`src/rtl/mult_seq_unit.sv`:
```
// Iterative shift-add multiplier for RV32M MUL/MULH/MULHSU/MULHU.
// Operands are converted to magnitudes when the multiply is accepted. One multiplier bit
// is consumed per cycle. The sign is applied once, at the end, over the full 2*WIDTH
// product. Latency is fixed: done rises WIDTH+1 edges after the accepting edge.
module mult_seq_unit #(
    parameter int unsigned WIDTH = 32
) (
    input  logic             CLK,
    input  logic             nRST,
    input  logic             start,
    input  logic             flush,
    input  logic [WIDTH-1:0] a,
    input  logic [WIDTH-1:0] b,
    input  logic             signed_a,
    input  logic             signed_b,
    input  logic             half,
    output logic             busy,
    output logic             done,
    output logic [WIDTH-1:0] result
);

    localparam int unsigned CW = (WIDTH > 1) ? $clog2(WIDTH) : 1;
    localparam logic [CW-1:0] LastCount = CW'(WIDTH - 1);

    typedef enum logic [1:0] {
        StIdle,
        StCalc,
        StFix
    } state_e;

    state_e               state_q, state_d;
    logic [CW-1:0]        count_q, count_d;
    logic [2*WIDTH-1:0]   mcand_q, mcand_d;   // |a| pre-shifted by the current count
    logic [WIDTH-1:0]     mplier_q, mplier_d; // |b|, shifted right so bit 0 is the active bit
    logic [2*WIDTH-1:0]   acc_q, acc_d;
    logic                 neg_q, neg_d;
    logic                 half_q, half_d;
    logic [WIDTH-1:0]     result_q, result_d;
    logic                 done_q, done_d;

    logic                 a_neg, b_neg;
    logic [WIDTH-1:0]     a_mag, b_mag;
    logic                 accept;
    logic [2*WIDTH-1:0]   prod;

    // Operand magnitudes; the most-negative value maps onto 2^(WIDTH-1), which still fits.
    always_comb begin
        a_neg  = signed_a & a[WIDTH-1];
        b_neg  = signed_b & b[WIDTH-1];
        a_mag  = a_neg ? (~a + 1'b1) : a;
        b_mag  = b_neg ? (~b + 1'b1) : b;
        accept = (state_q == StIdle) && start && !flush;
        prod   = neg_q ? (~acc_q + 1'b1) : acc_q;
    end

    // State register.
    always_ff @(posedge CLK or negedge nRST) begin
        if (!nRST) begin
            state_q <= StIdle;
        end else begin
            state_q <= state_d;
        end
    end

    // Next-state logic; flush always returns to idle and wins over a new start.
    always_comb begin
        state_d = state_q;
        unique case (state_q)
            StIdle: begin
                if (start && !flush) begin
                    state_d = StCalc;
                end
            end
            StCalc: begin
                if (flush) begin
                    state_d = StIdle;
                end else if (count_q == LastCount) begin
                    state_d = StFix;
                end
            end
            StFix: begin
                state_d = StIdle;
            end
            default: begin
                state_d = StIdle;
            end
        endcase
    end

    // Datapath next-state: latch on accept, accumulate in CALC, sign-fix and publish in FIX.
    always_comb begin
        count_d  = count_q;
        mcand_d  = mcand_q;
        mplier_d = mplier_q;
        acc_d    = acc_q;
        neg_d    = neg_q;
        half_d   = half_q;
        result_d = result_q;
        done_d   = 1'b0;

        if (accept) begin
            count_d  = '0;
            mcand_d  = {{WIDTH{1'b0}}, a_mag};
            mplier_d = b_mag;
            acc_d    = '0;
            neg_d    = a_neg ^ b_neg;
            half_d   = half;
        end else if (state_q == StCalc && !flush) begin
            if (mplier_q[0]) begin
                acc_d = acc_q + mcand_q;
            end
            mcand_d  = mcand_q << 1;
            mplier_d = mplier_q >> 1;
            count_d  = count_q + 1'b1;
        end else if (state_q == StFix && !flush) begin
            result_d = half_q ? prod[2*WIDTH-1:WIDTH] : prod[WIDTH-1:0];
            done_d   = 1'b1;
        end
    end

    // Datapath registers; reset discards any operation in flight.
    always_ff @(posedge CLK or negedge nRST) begin
        if (!nRST) begin
            count_q  <= '0;
            mcand_q  <= '0;
            mplier_q <= '0;
            acc_q    <= '0;
            neg_q    <= 1'b0;
            half_q   <= 1'b0;
            result_q <= '0;
            done_q   <= 1'b0;
        end else begin
            count_q  <= count_d;
            mcand_q  <= mcand_d;
            mplier_q <= mplier_d;
            acc_q    <= acc_d;
            neg_q    <= neg_d;
            half_q   <= half_d;
            result_q <= result_d;
            done_q   <= done_d;
        end
    end

    // Outputs.
    always_comb begin
        busy   = (state_q != StIdle);
        done   = done_q;
        result = result_q;
    end

endmodule
```
`config.mk`:
```
export PLATFORM = ihp-sg13g2
export DESIGN_NAME = mult_seq_unit
export DESIGN_NICKNAME = d
export VERILOG_FILES = /design/src/rtl/mult_seq_unit.sv
export SDC_FILE = /design/constraint.sdc
export NUM_CORES = 1
export LEC_CHECK = 0
export ABC_AREA = 1
export BUFFER_PORTS_ARGS = -buffer_cell sg13g2_buf_2
export CAP_MARGIN = 20
export CELL_PAD_IN_SITES_DETAIL_PLACEMENT = 1
export CELL_PAD_IN_SITES_GLOBAL_PLACEMENT = 1
export CORE_UTILIZATION = 41
export CTS_CLUSTER_DIAMETER = 100
export CTS_CLUSTER_SIZE = 7
export DETAILED_ROUTE_END_ITERATION = 10
export PLACE_DENSITY_LB_ADDON = 0.1
export RECOVER_POWER = 25
export SYNTH_ARGS = -nofsm -noshare
export SYNTH_HDL_FRONTEND = slang
export SYNTH_SLANG_ARGS = --single-unit
```
`constraint.sdc`:
```
create_clock -name CLK -period 4.3 [get_ports CLK]
set_clock_uncertainty 0.05 [all_clocks]
set_input_delay 0.86 -clock CLK [delete_from_list [all_inputs] [get_ports CLK]]
set_output_delay 0.86 -clock CLK [all_outputs]
set_load 0.02 [all_outputs]
```
==> flow_summary.yaml, run 1 <==
global_route:
  grt_pass1_wl_um: 94700
  grt_use_total_pct: 9.64
  grt_max_degree: 9
  antenna_found_initial: 0
  grt_pass1_vias: 14600
  gr-total-overflow: 0
pwr:
  peakVddDrop_uv: 4120
  leakagePower_uw: 1.96
  power_density_nw_per_um2: 222
detailed_routing:
  metal2Wirelength_um: 31200
  vias: 13700
  viasPerCell: 6.06
  wire_per_inst_um: 26.6
  drcViolationCount: 0
  drtAntennaViolNets: 0
  metal4WireLength_um: 958
  wirelength_um: 60000
  dr.pass1.iters: 4
  wl_metal3_um: 27900
  drt_iter0_drc: 616
setup_path:
  crit_path_top_delay_cell: "dfrbpq_1"
  required_ns: 4.42
  endpoint_kind: "flip-flop"
  slowest_delay_ns: 0.22
  path_max_fanout: 5
  cp.arrival_ns: 4.15
  critPathLaunchType: "flip-flop"
  path_class: "reg2reg"
placed_design:
  place.gp.congestion: 0.508
  dpl.hpwl_um: 49000
  numPortBuffers: 104
  placed_cells: 2191
  placement.cell_area_um2: 26400
floorplan:
  fp.dieW_um: 285
  nWellTaps: 0
  dieHeight_um: 285
  core_um2: 61300
  ios: 105
  start_util_pct: 41.7
  die_area_um2: 81200
  core.rowCount: 65
worst_hold_path:
  min_path_type: "reg2reg"
yosys:
  synth_seq_area_share_pct: 38.7
  synth.distinct_cells: 31
  avgSynthCellArea_um2: 12.2
  syn_nets: 2163
  synth_area_um2: 25600
  synth_flop_cell: "dfrbpq_1"
  ys_ff_latch: 202
  synthCells: 2092
  yosysWarnings: 1
clock_tree:
  cts_max_path_buffers: 3
  cts.clk_slew.worst_paths_ns: 0.03
  hold_buffers: 0
  cts_root_buf: "buf_8"
  clock_sinks: 202
  cts_buffers: 38
  h-tree-depth: 3
  clk_latency_ns: 0.30
  cts_tree: "done"
finish:
  areaGrowthSynthToFinish_pct: 10.7
  post-route-util_pct: 46.2
  fin_area_um2: 28300
  drive_above_1_share_pct: 8.68
  diodes: 0
  layout.nets: 2327
  instances_no_fill: 2258
sta:
  hold_viol: 0
  drv_fanout: 0
  finalSetupViolations: 0
  worst_pin_slew_ns: 0.408
  min_period_over_period_pct: 93.7
  maxSlewViolCount: 0
  max_freq_ghz: 0.248
  hold_slack_ns: 0.247
  slew_headroom_pct: 83.7
  setup_tns_ns: 0
  rsz0062_at_grt: "yes"
  finalCriticalPeriod_ns: 4.03
outcome:
  status: "complete, no violations"
job:
  max_cap_viol_count: 0
## stage by stage
| step | setup WS (ns) | total power [uW] |
|---|---|---|
| final | 0.271 | 6290 |
| after CTS | 0.238 | 6270 |
| after global routing | -0.0627 | 6600 |
| after global placement | 0.0951 | 4360 |
| after floorplan | 0.531 | 4020 |
| after detailed placement | -0.0600 | 4410 |
## report_power, final
part / internal [uW] / switching [uW]
clock network: 1230 / 621
registers: 2900 / 206
logic: 491 / 841
total: 4620 / 1670
## worst max-delay path, delay by kind of cell, from the launching register on
kind,cells,cell delay (ns)
AOI/OAI and AO/OA,1,0.07
DFF,1,0.22
buffers and inverters,5,0.47
and+or+nand+nor,30,3.09
## cells in the final DEF, fill, tap and decap left out, types with 6 or more instances in the layout
master,n
buf_1,160
buf_16,32
dfrbpq_1,202
nor3_1,39
nand2_2,17
or2_1,6
nor3_2,10
nand3b_1,24
a21oi_1,178
nor2_1,246
a22oi_1,84
buf_8,9
nand2_1,342
nand2b_1,40
inv_1,251
xnor2_1,47
buf_2,106
nand3_1,113
nor2_2,16
xor2_1,14
and2_1,18
o21ai_1,248
nor2b_1,39
## cells by family after synthesis
family | synth area share [%]
and+or+nand+nor | 29.2
buffers and inverters | 9.69
DFF | 38.7
xor gates and xnor gates | 3.46
AOI/OAI and AO/OA | 19.0
## registers in the layout, summed over array words and instances (netlist names)
name	flops
mcand_q	64
neg_q	1
half_q	1
mplier_q	32
result	32
count_q	5
done	1
state_q	2
acc_q	64
## timing repair
item                       in CTS  in global routing
setup buffers                   0                 25
setup endpoints to repair       0                 19
gates resized for setup         0                  9
## metal layers
metal,vias to the layer above,share of wire (%),track usage [%]
Metal5,-,0,0
Metal4,0,1.6,0.0898
Metal3,133,46,16.4
Metal2,6263,52,22.6
Metal1,7289,-,-
## worst paths after layout
path                                   startpoint                  endpoint  slack [ns]  depth (start not counted)
min in group asynchronous                    nRST  mplier_q[19]$_DFFE_PN0P_        1.07                          2
max in group asynchronous                    nRST            done$_DFF_PN0_        2.31                          5
hold / removal             result[17]$_DFFE_PN0P_    result[17]$_DFFE_PN0P_        0.25                          2
setup / recovery             acc_q[1]$_DFFE_PN0P_    result[31]$_DFFE_PN0P_        0.27                         36
setup reg to reg             acc_q[1]$_DFFE_PN0P_    result[31]$_DFFE_PN0P_        0.27                         36
hold reg to reg            result[17]$_DFFE_PN0P_    result[17]$_DFFE_PN0P_        0.25                          2
## layout make-up
class	count	area, um^2
multi-input combinational	1495	13300
fill	4600	33000
timing repair buffer	267	2140
inverter	252	1380
clock buffer	41	1660
clock inverter	1	5.44
sequential	202	9900
## synthesized netlist by cell type, types with 4 or more instances
| master | count | share of area, % |
|---|---|---|
| a21oi_1 | 178 | 6.3 |
| a22oi_1 | 84 | 3.6 |
| and2_1 | 18 | 0.64 |
| buf_1 | 125 | 3.5 |
| buf_2 | 13 | 0.46 |
| buf_4 | 4 | 0.23 |
| dfrbpq_1 | 202 | 39 |
| inv_1 | 251 | 5.3 |
| nand2_1 | 345 | 9.8 |
| nand2_2 | 14 | 0.60 |
| nand2b_1 | 40 | 1.4 |
| nand3_1 | 113 | 4.0 |
| nand3b_1 | 24 | 1.2 |
| nand4_1 | 4 | 0.17 |
| nor2_1 | 251 | 7.1 |
| nor2_2 | 11 | 0.47 |
| nor2b_1 | 39 | 1.4 |
| nor3_1 | 39 | 1.4 |
| nor3_2 | 10 | 0.64 |
| o21ai_1 | 248 | 8.8 |
| or2_1 | 6 | 0.21 |
| xnor2_1 | 47 | 2.7 |
| xor2_1 | 14 | 0.79 |
Note: power is estimated with default switching activity, not from simulation.
==> inputs of run 2 (changes only) <==
Clock period 4.3 ns to 3.5 ns, I/O delays scaled along.
==> run 2 against run 1 <==
Effect of this change:
- the run now ends with setup timing unresolved
- sequential cell count is the same
- critical endpoint is now mplier_q[9]$_DFFE_PN0P_
- register-to-register slack lost 0.35 ns
- clock-buffer cell count unchanged
- via count is 5.2% higher
- largest power group unchanged
- non-clock buffer count increased by 158
- final cell count rose by 7.0%
- power up 26%
- sequential share of layout area shrank 1.8 points
- die area unchanged
- first-iteration DRC count rose by 0.97%
==> flow_summary.yaml, run 2 (synthesis gave the netlist of run 1 again) <==
outcome:
  status: "finished, violations left"
  violations: "setup timing"
setup_path:
  crit_path_top_delay_cell: "or2_1"
  path_max_fanout: 2
  critPathLaunchType: "input port"
  worst_r2r_path_depth: 33
  required_ns: 3.62
  timing.rr.start: "acc_q[0]$_DFFE_PN0P_"
  slowest_delay_ns: 0.14
  cp.arrival_ns: 3.84
  endpoint_kind: "flip-flop"
  cp_common_cell: "buf_1"
  path_class: "in2reg"
  r2r_slack_ns: -0.08
  reg2reg_to: "result[20]$_DFFE_PN0P_"
finish:
  diodes: 0
  layout.nets: 2485
  most-common-layout-cells: "buf_1 (317), nand2_1 (293), o21ai_1 (248), inv_1 (235), nor2_1 (227)"
  final_common_cell: "buf_1"
  fin_area_um2: 29900
  areaGrowthSynthToFinish_pct: 16.7
  drive_above_1_share_pct: 11.9
  instances_no_fill: 2416
  reg.largest.list: "acc_q x64, mcand_q x64"
global_route:
  grt_pass1_wl_um: 95700
  grt_max_degree: 9
  grt_pass1_vias: 14800
  grt_use_total_pct: 9.78
  antenna_found_initial: 0
  gr-total-overflow: 0
clock_tree:
  cts_max_path_buffers: 3
  cts_tree: "done"
  h-tree-depth: 3
  clk_latency_ns: 0.30
  cts_buffers: 38
  hold_buffers: 0
  clock_sinks: 202
  cts_root_buf: "buf_8"
  cts.clk_slew.worst_paths_ns: 0.02
sta:
  worst_pin_slew_ns: 0.430
  maxSlewViolCount: 0
  finalCriticalPeriod_ns: 3.72
  min_period_over_period_pct: 106
  finalSetupViolations: 10
  rsz0062_at_grt: "yes"
  max_freq_ghz: 0.269
  slew_headroom_pct: 82.8
  setup_tns_ns: -0.732
  setup_slack_ns: -0.215
  drv_fanout: 0
  hold_viol: 0
floorplan:
  dieHeight_um: 285
  die_area_um2: 81200
  fp.dieW_um: 285
  ios: 105
  core.rowCount: 65
  nWellTaps: 0
  core_um2: 61300
  start_util_pct: 41.7
placed_design:
  dp_slack_ns: -0.320
  numPortBuffers: 104
  placement.cell_area_um2: 27200
  place.gp.congestion: 0.504
  dpl.hpwl_um: 50000
  placed_cells: 2285
pwr:
  finalPower_uw: 7910
  power_density_nw_per_um2: 265
  peakVddDrop_uv: 8760
  leakagePower_uw: 1.86
worst_hold_path:
  worst_hold_path.endpoint: "mplier_q[31]$_DFFE_PN0P_"
  hp-start: "mplier_q[31]$_DFFE_PN0P_"
  hold_depth: 2
  min_path_type: "reg2reg"
detailed_routing:
  viasPerCell: 5.96
  drtAntennaViolNets: 0
  wire_per_inst_um: 26.1
  vias: 14400
  drt_iter0_drc: 622
  dr.pass1.iters: 4
  wirelength_um: 63000
  drcViolationCount: 0
job:
  max_cap_viol_count: 0
## run 2: cell count changes in the layout (fill, tap and decap cells not counted), moves of 16 or more
cell,change
buf_1,+157
inv_1,-16
nand2_1,-49
nand2_2,+49
nor2_1,-19
nor2_2,+19
## run 2: metal layers
layer,track usage (%),wire length (um),vias up,share of wire [%]
Metal1,-,-,7587,-
Metal2,23.0,33100,6605,52
Metal3,16.5,28600,209,45
Metal4,0.116,1320,0,2.1
Metal5,0,0,-,0
## run 2: power by group
| group | switching [uW] | internal, uW | total (uW) |
|---|---|---|---|
| Combinational | 1110 | 700 | 1810 |
| Sequential | 249 | 3560 | 3810 |
| Clock | 768 | 1510 | 2280 |
## run 2: repair_timing
action                                  in CTS  in global routing
cloned                                       0                  0
gates resized for setup                      3                100
endpoints found under the setup margin      13                 50
endpoints found under the hold margin        0                  0
pin swaps                                    4                 57
setup buffers                                5                 84
## run 2: stage by stage
| step | hold slack (ns) | utilization [%] |
|---|---|---|
| after floorplan | 0.226 | - |
| after global placement | 0.236 | 44.3 |
| after detailed placement | 0.240 | 44.3 |
| after CTS | 0.249 | 47.1 |
| after global routing | 0.265 | 48.7 |
| final | 0.246 | 48.7 |
## run 2: worst max-delay path, delay by kind of cell
family | cells | cell delay (ns)
simple gates | 8 | 0.78
buf+inv | 31 | 2.14
compound gates | 1 | 0.07
xor+xnor | 1 | 0.14
## run 2: layout make-up
class | instances | area [um^2]
Clock buffer | 41 | 1660
Clock inverter | 1 | 5.44
Fill cell | 4561 | 31500
Inverter | 252 | 1420
Multi-Input combinational cell | 1495 | 13500
Sequential cell | 202 | 9900
Timing Repair Buffer | 425 | 3360
## run 2: how the worst max path moves through the flow
stage	to	slack (ns)	startpoint
floorplan	mplier_q[30]$_DFFE_PN0P_	0.01	b[0]
global placement	mplier_q[30]$_DFFE_PN0P_	-0.16	b[1]
detailed placement	mplier_q[30]$_DFFE_PN0P_	-0.32	b[1]
CTS	acc_q[60]$_DFFE_PN0P_	0.002	acc_q[1]$_DFFE_PN0P_
global route	mplier_q[9]$_DFFE_PN0P_	-0.46	b[2]
finish	mplier_q[9]$_DFFE_PN0P_	-0.22	b[2]
==> inputs of run 3 (changes only) <==
Settings changed: CORE_UTILIZATION 41 to 30, PLACE_DENSITY set to 0.69, PLACE_DENSITY_LB_ADDON 0.1 to not set.
==> run 3 against run 2 <==
Effect of this change:
- the run still ends with setup timing unresolved
- sequential share of layout area shrank 0.78 points
- setup slack lost 0.092 ns
- power grew 5.8%
- clock power grew 14%
- sequential cell count is the same
- utilization shrank 12 points
- die area grew 32%
- clock-buffer cell count grew 2
- highest routed layer unchanged
==> flow_summary.yaml, run 3 (synthesis gave the netlist of run 1 again) <==
detailed_routing:
  drt_iter0_drc: 742
  vias: 15000
  drcViolationCount: 0
  drtAntennaViolNets: 0
  dr.pass1.iters: 5
  wirelength_um: 68000
  viasPerCell: 6.08
  wire_per_inst_um: 27.5
pwr:
  peakVddDrop_uv: 7560
  leakagePower_uw: 3.22
  power_density_nw_per_um2: 273
setup_path:
  path_class: "reg2reg"
  cp.arrival_ns: 3.89
  cp_common_cell: "buf_1"
  reg2reg_to: "acc_q[4]$_DFFE_PN0P_"
  crit_path_top_delay_cell: "dfrbpq_2"
  path_buf_inv: 38
  timing.rr.start: "acc_q[1]$_DFFE_PN0P_"
  required_ns: 3.58
  worst_path_dominant_cell_family: "buffers and inverters"
  critPathLaunchType: "flip-flop"
  worst_r2r_path_depth: 45
  path_max_fanout: 4
  slowest_delay_ns: 0.18
  r2r_slack_ns: -0.31
  endpoint_kind: "flip-flop"
finish:
  n_fill_cell: 6366
  drive_above_1_share_pct: 11.7
  instances_no_fill: 2471
  final_common_cell: "buf_1"
  areaGrowthSynthToFinish_pct: 19.5
  post-route-util_pct: 36.5
  fin_area_um2: 30600
  layout.nets: 2537
  most-common-layout-cells: "buf_1 (370), nand2_1 (301), o21ai_1 (248), inv_1 (235), nor2_1 (224)"
  reg.largest.list: "acc_q x64, mcand_q x64"
  diodes: 0
sta:
  hold_slack_ns: 0.246
  slew_headroom_pct: 86.5
  finalCriticalPeriod_ns: 3.81
  min_period_over_period_pct: 109
  max_freq_ghz: 0.263
  finalSetupViolations: 12
  setup_slack_ns: -0.307
  hold_viol: 0
  rsz0062_at_grt: "yes"
  setup_tns_ns: -1.30
  worst_pin_slew_ns: 0.338
  drv_fanout: 0
  maxSlewViolCount: 0
clock_tree:
  cts.clk_slew.worst_paths_ns: 0.02
  clk_latency_ns: 0.27
  cts_max_path_buffers: 3
  cts_buffers: 40
  cts_root_buf: "buf_16"
  cts_tree: "done"
  clock_sinks: 202
  h-tree-depth: 3
worst_hold_path:
  worst_hold_path.endpoint: "result[25]$_DFFE_PN0P_"
  min_path_type: "reg2reg"
  hp-start: "result[25]$_DFFE_PN0P_"
  hold_depth: 2
floorplan:
  die_area_um2: 107000
  start_util_pct: 30.5
  core.rowCount: 76
  core_um2: 83800
  fp.dieW_um: 327
  nWellTaps: 0
  dieHeight_um: 327
  ios: 105
global_route:
  grt_use_total_pct: 7.83
  antenna_found_initial: 0
  grt_pass1_vias: 15000
  gr-total-overflow: 0
  grt_pass1_wl_um: 101000
  grt_max_degree: 9
placed_design:
  placed_cells: 2303
  placement.cell_area_um2: 27300
  dpl.hpwl_um: 53300
  place.gp.congestion: 0.506
  numPortBuffers: 104
outcome:
  violations: "setup timing"
  status: "finished, violations left"
job:
  max_cap_viol_count: 0
-- run 3: cell count changes in the layout (fill, tap and decap cells not counted), sizes merged --
cell  change
buf      +52
inv       +3
-- run 3: per-stage QoR --
stage / setup WS (ns) / power, uW
2_1_floorplan: 0.0123 / 4940
3_3_place_gp: -0.137 / 5450
3_5_place_dp: -0.325 / 5530
4_1_cts: -0.00525 / 8140
5_1_grt: -0.542 / 8740
6_report: -0.307 / 8360
-- run 3: worst max-delay path by stage --
stage / startpoint / cells after the start / end / slack [ns]
CTS: acc_q[1]$_DFFE_PN0P_ / 35 / result[31]$_DFFE_PN0P_ / -0.005
detailed placement: b[1] / 39 / mplier_q[30]$_DFFE_PN0P_ / -0.33
floorplan: b[0] / 38 / mplier_q[30]$_DFFE_PN0P_ / 0.01
global route: acc_q[0]$_DFFE_PN0P_ / 44 / result[21]$_DFFE_PN0P_ / -0.54
global placement: a[0] / 35 / mcand_q[31]$_DFFE_PN0P_ / -0.14
finish: acc_q[1]$_DFFE_PN0P_ / 45 / acc_q[4]$_DFFE_PN0P_ / -0.31
-- run 3: cell type report --
type | instances | area (um^2) | share of cell area [%]
Clock inverter | 4 | 27.2 | 0.0890
Multi-Input combinational cell | 1495 | 13500 | 44.3
Timing Repair Buffer | 475 | 3780 | 12.4
Clock buffer | 43 | 1930 | 6.30
Sequential cell | 202 | 9900 | 32.4
Inverter | 252 | 1420 | 4.65
-- run 3: metal layers --
metal | vias up | global-route usage [%] | routed length [um]
Metal3 | 268 | 12.2 | 28800
Metal4 | 0 | 0.0951 | 1710
Metal2 | 7035 | 19.7 | 37500
Metal5 | - | 0 | 0
Metal1 | 7715 | - | -
-- run 3: power breakdown --
group / switching [uW] / internal [uW]
registers: 246 / 3560
logic: 1190 / 765
clock network: 822 / 1770
-- run 3: worst reg2reg max path, delay by kind of cell (launching register included) --
| family | cells | stage delay (ns) |
|---|---|---|
| DFF | 1 | 0.18 |
| and+or+nand+nor | 5 | 0.37 |
| buffers and inverters | 38 | 2.87 |
| AOI/OAI and AO/OA | 2 | 0.19 |
-- run 3: timing repair --
action                                  CTS  global route
setup buffers                             2           137
endpoints found under the setup margin    3            54
hold buffers                              0             0
gates resized for setup                   1           111
pin swaps                                 5            61
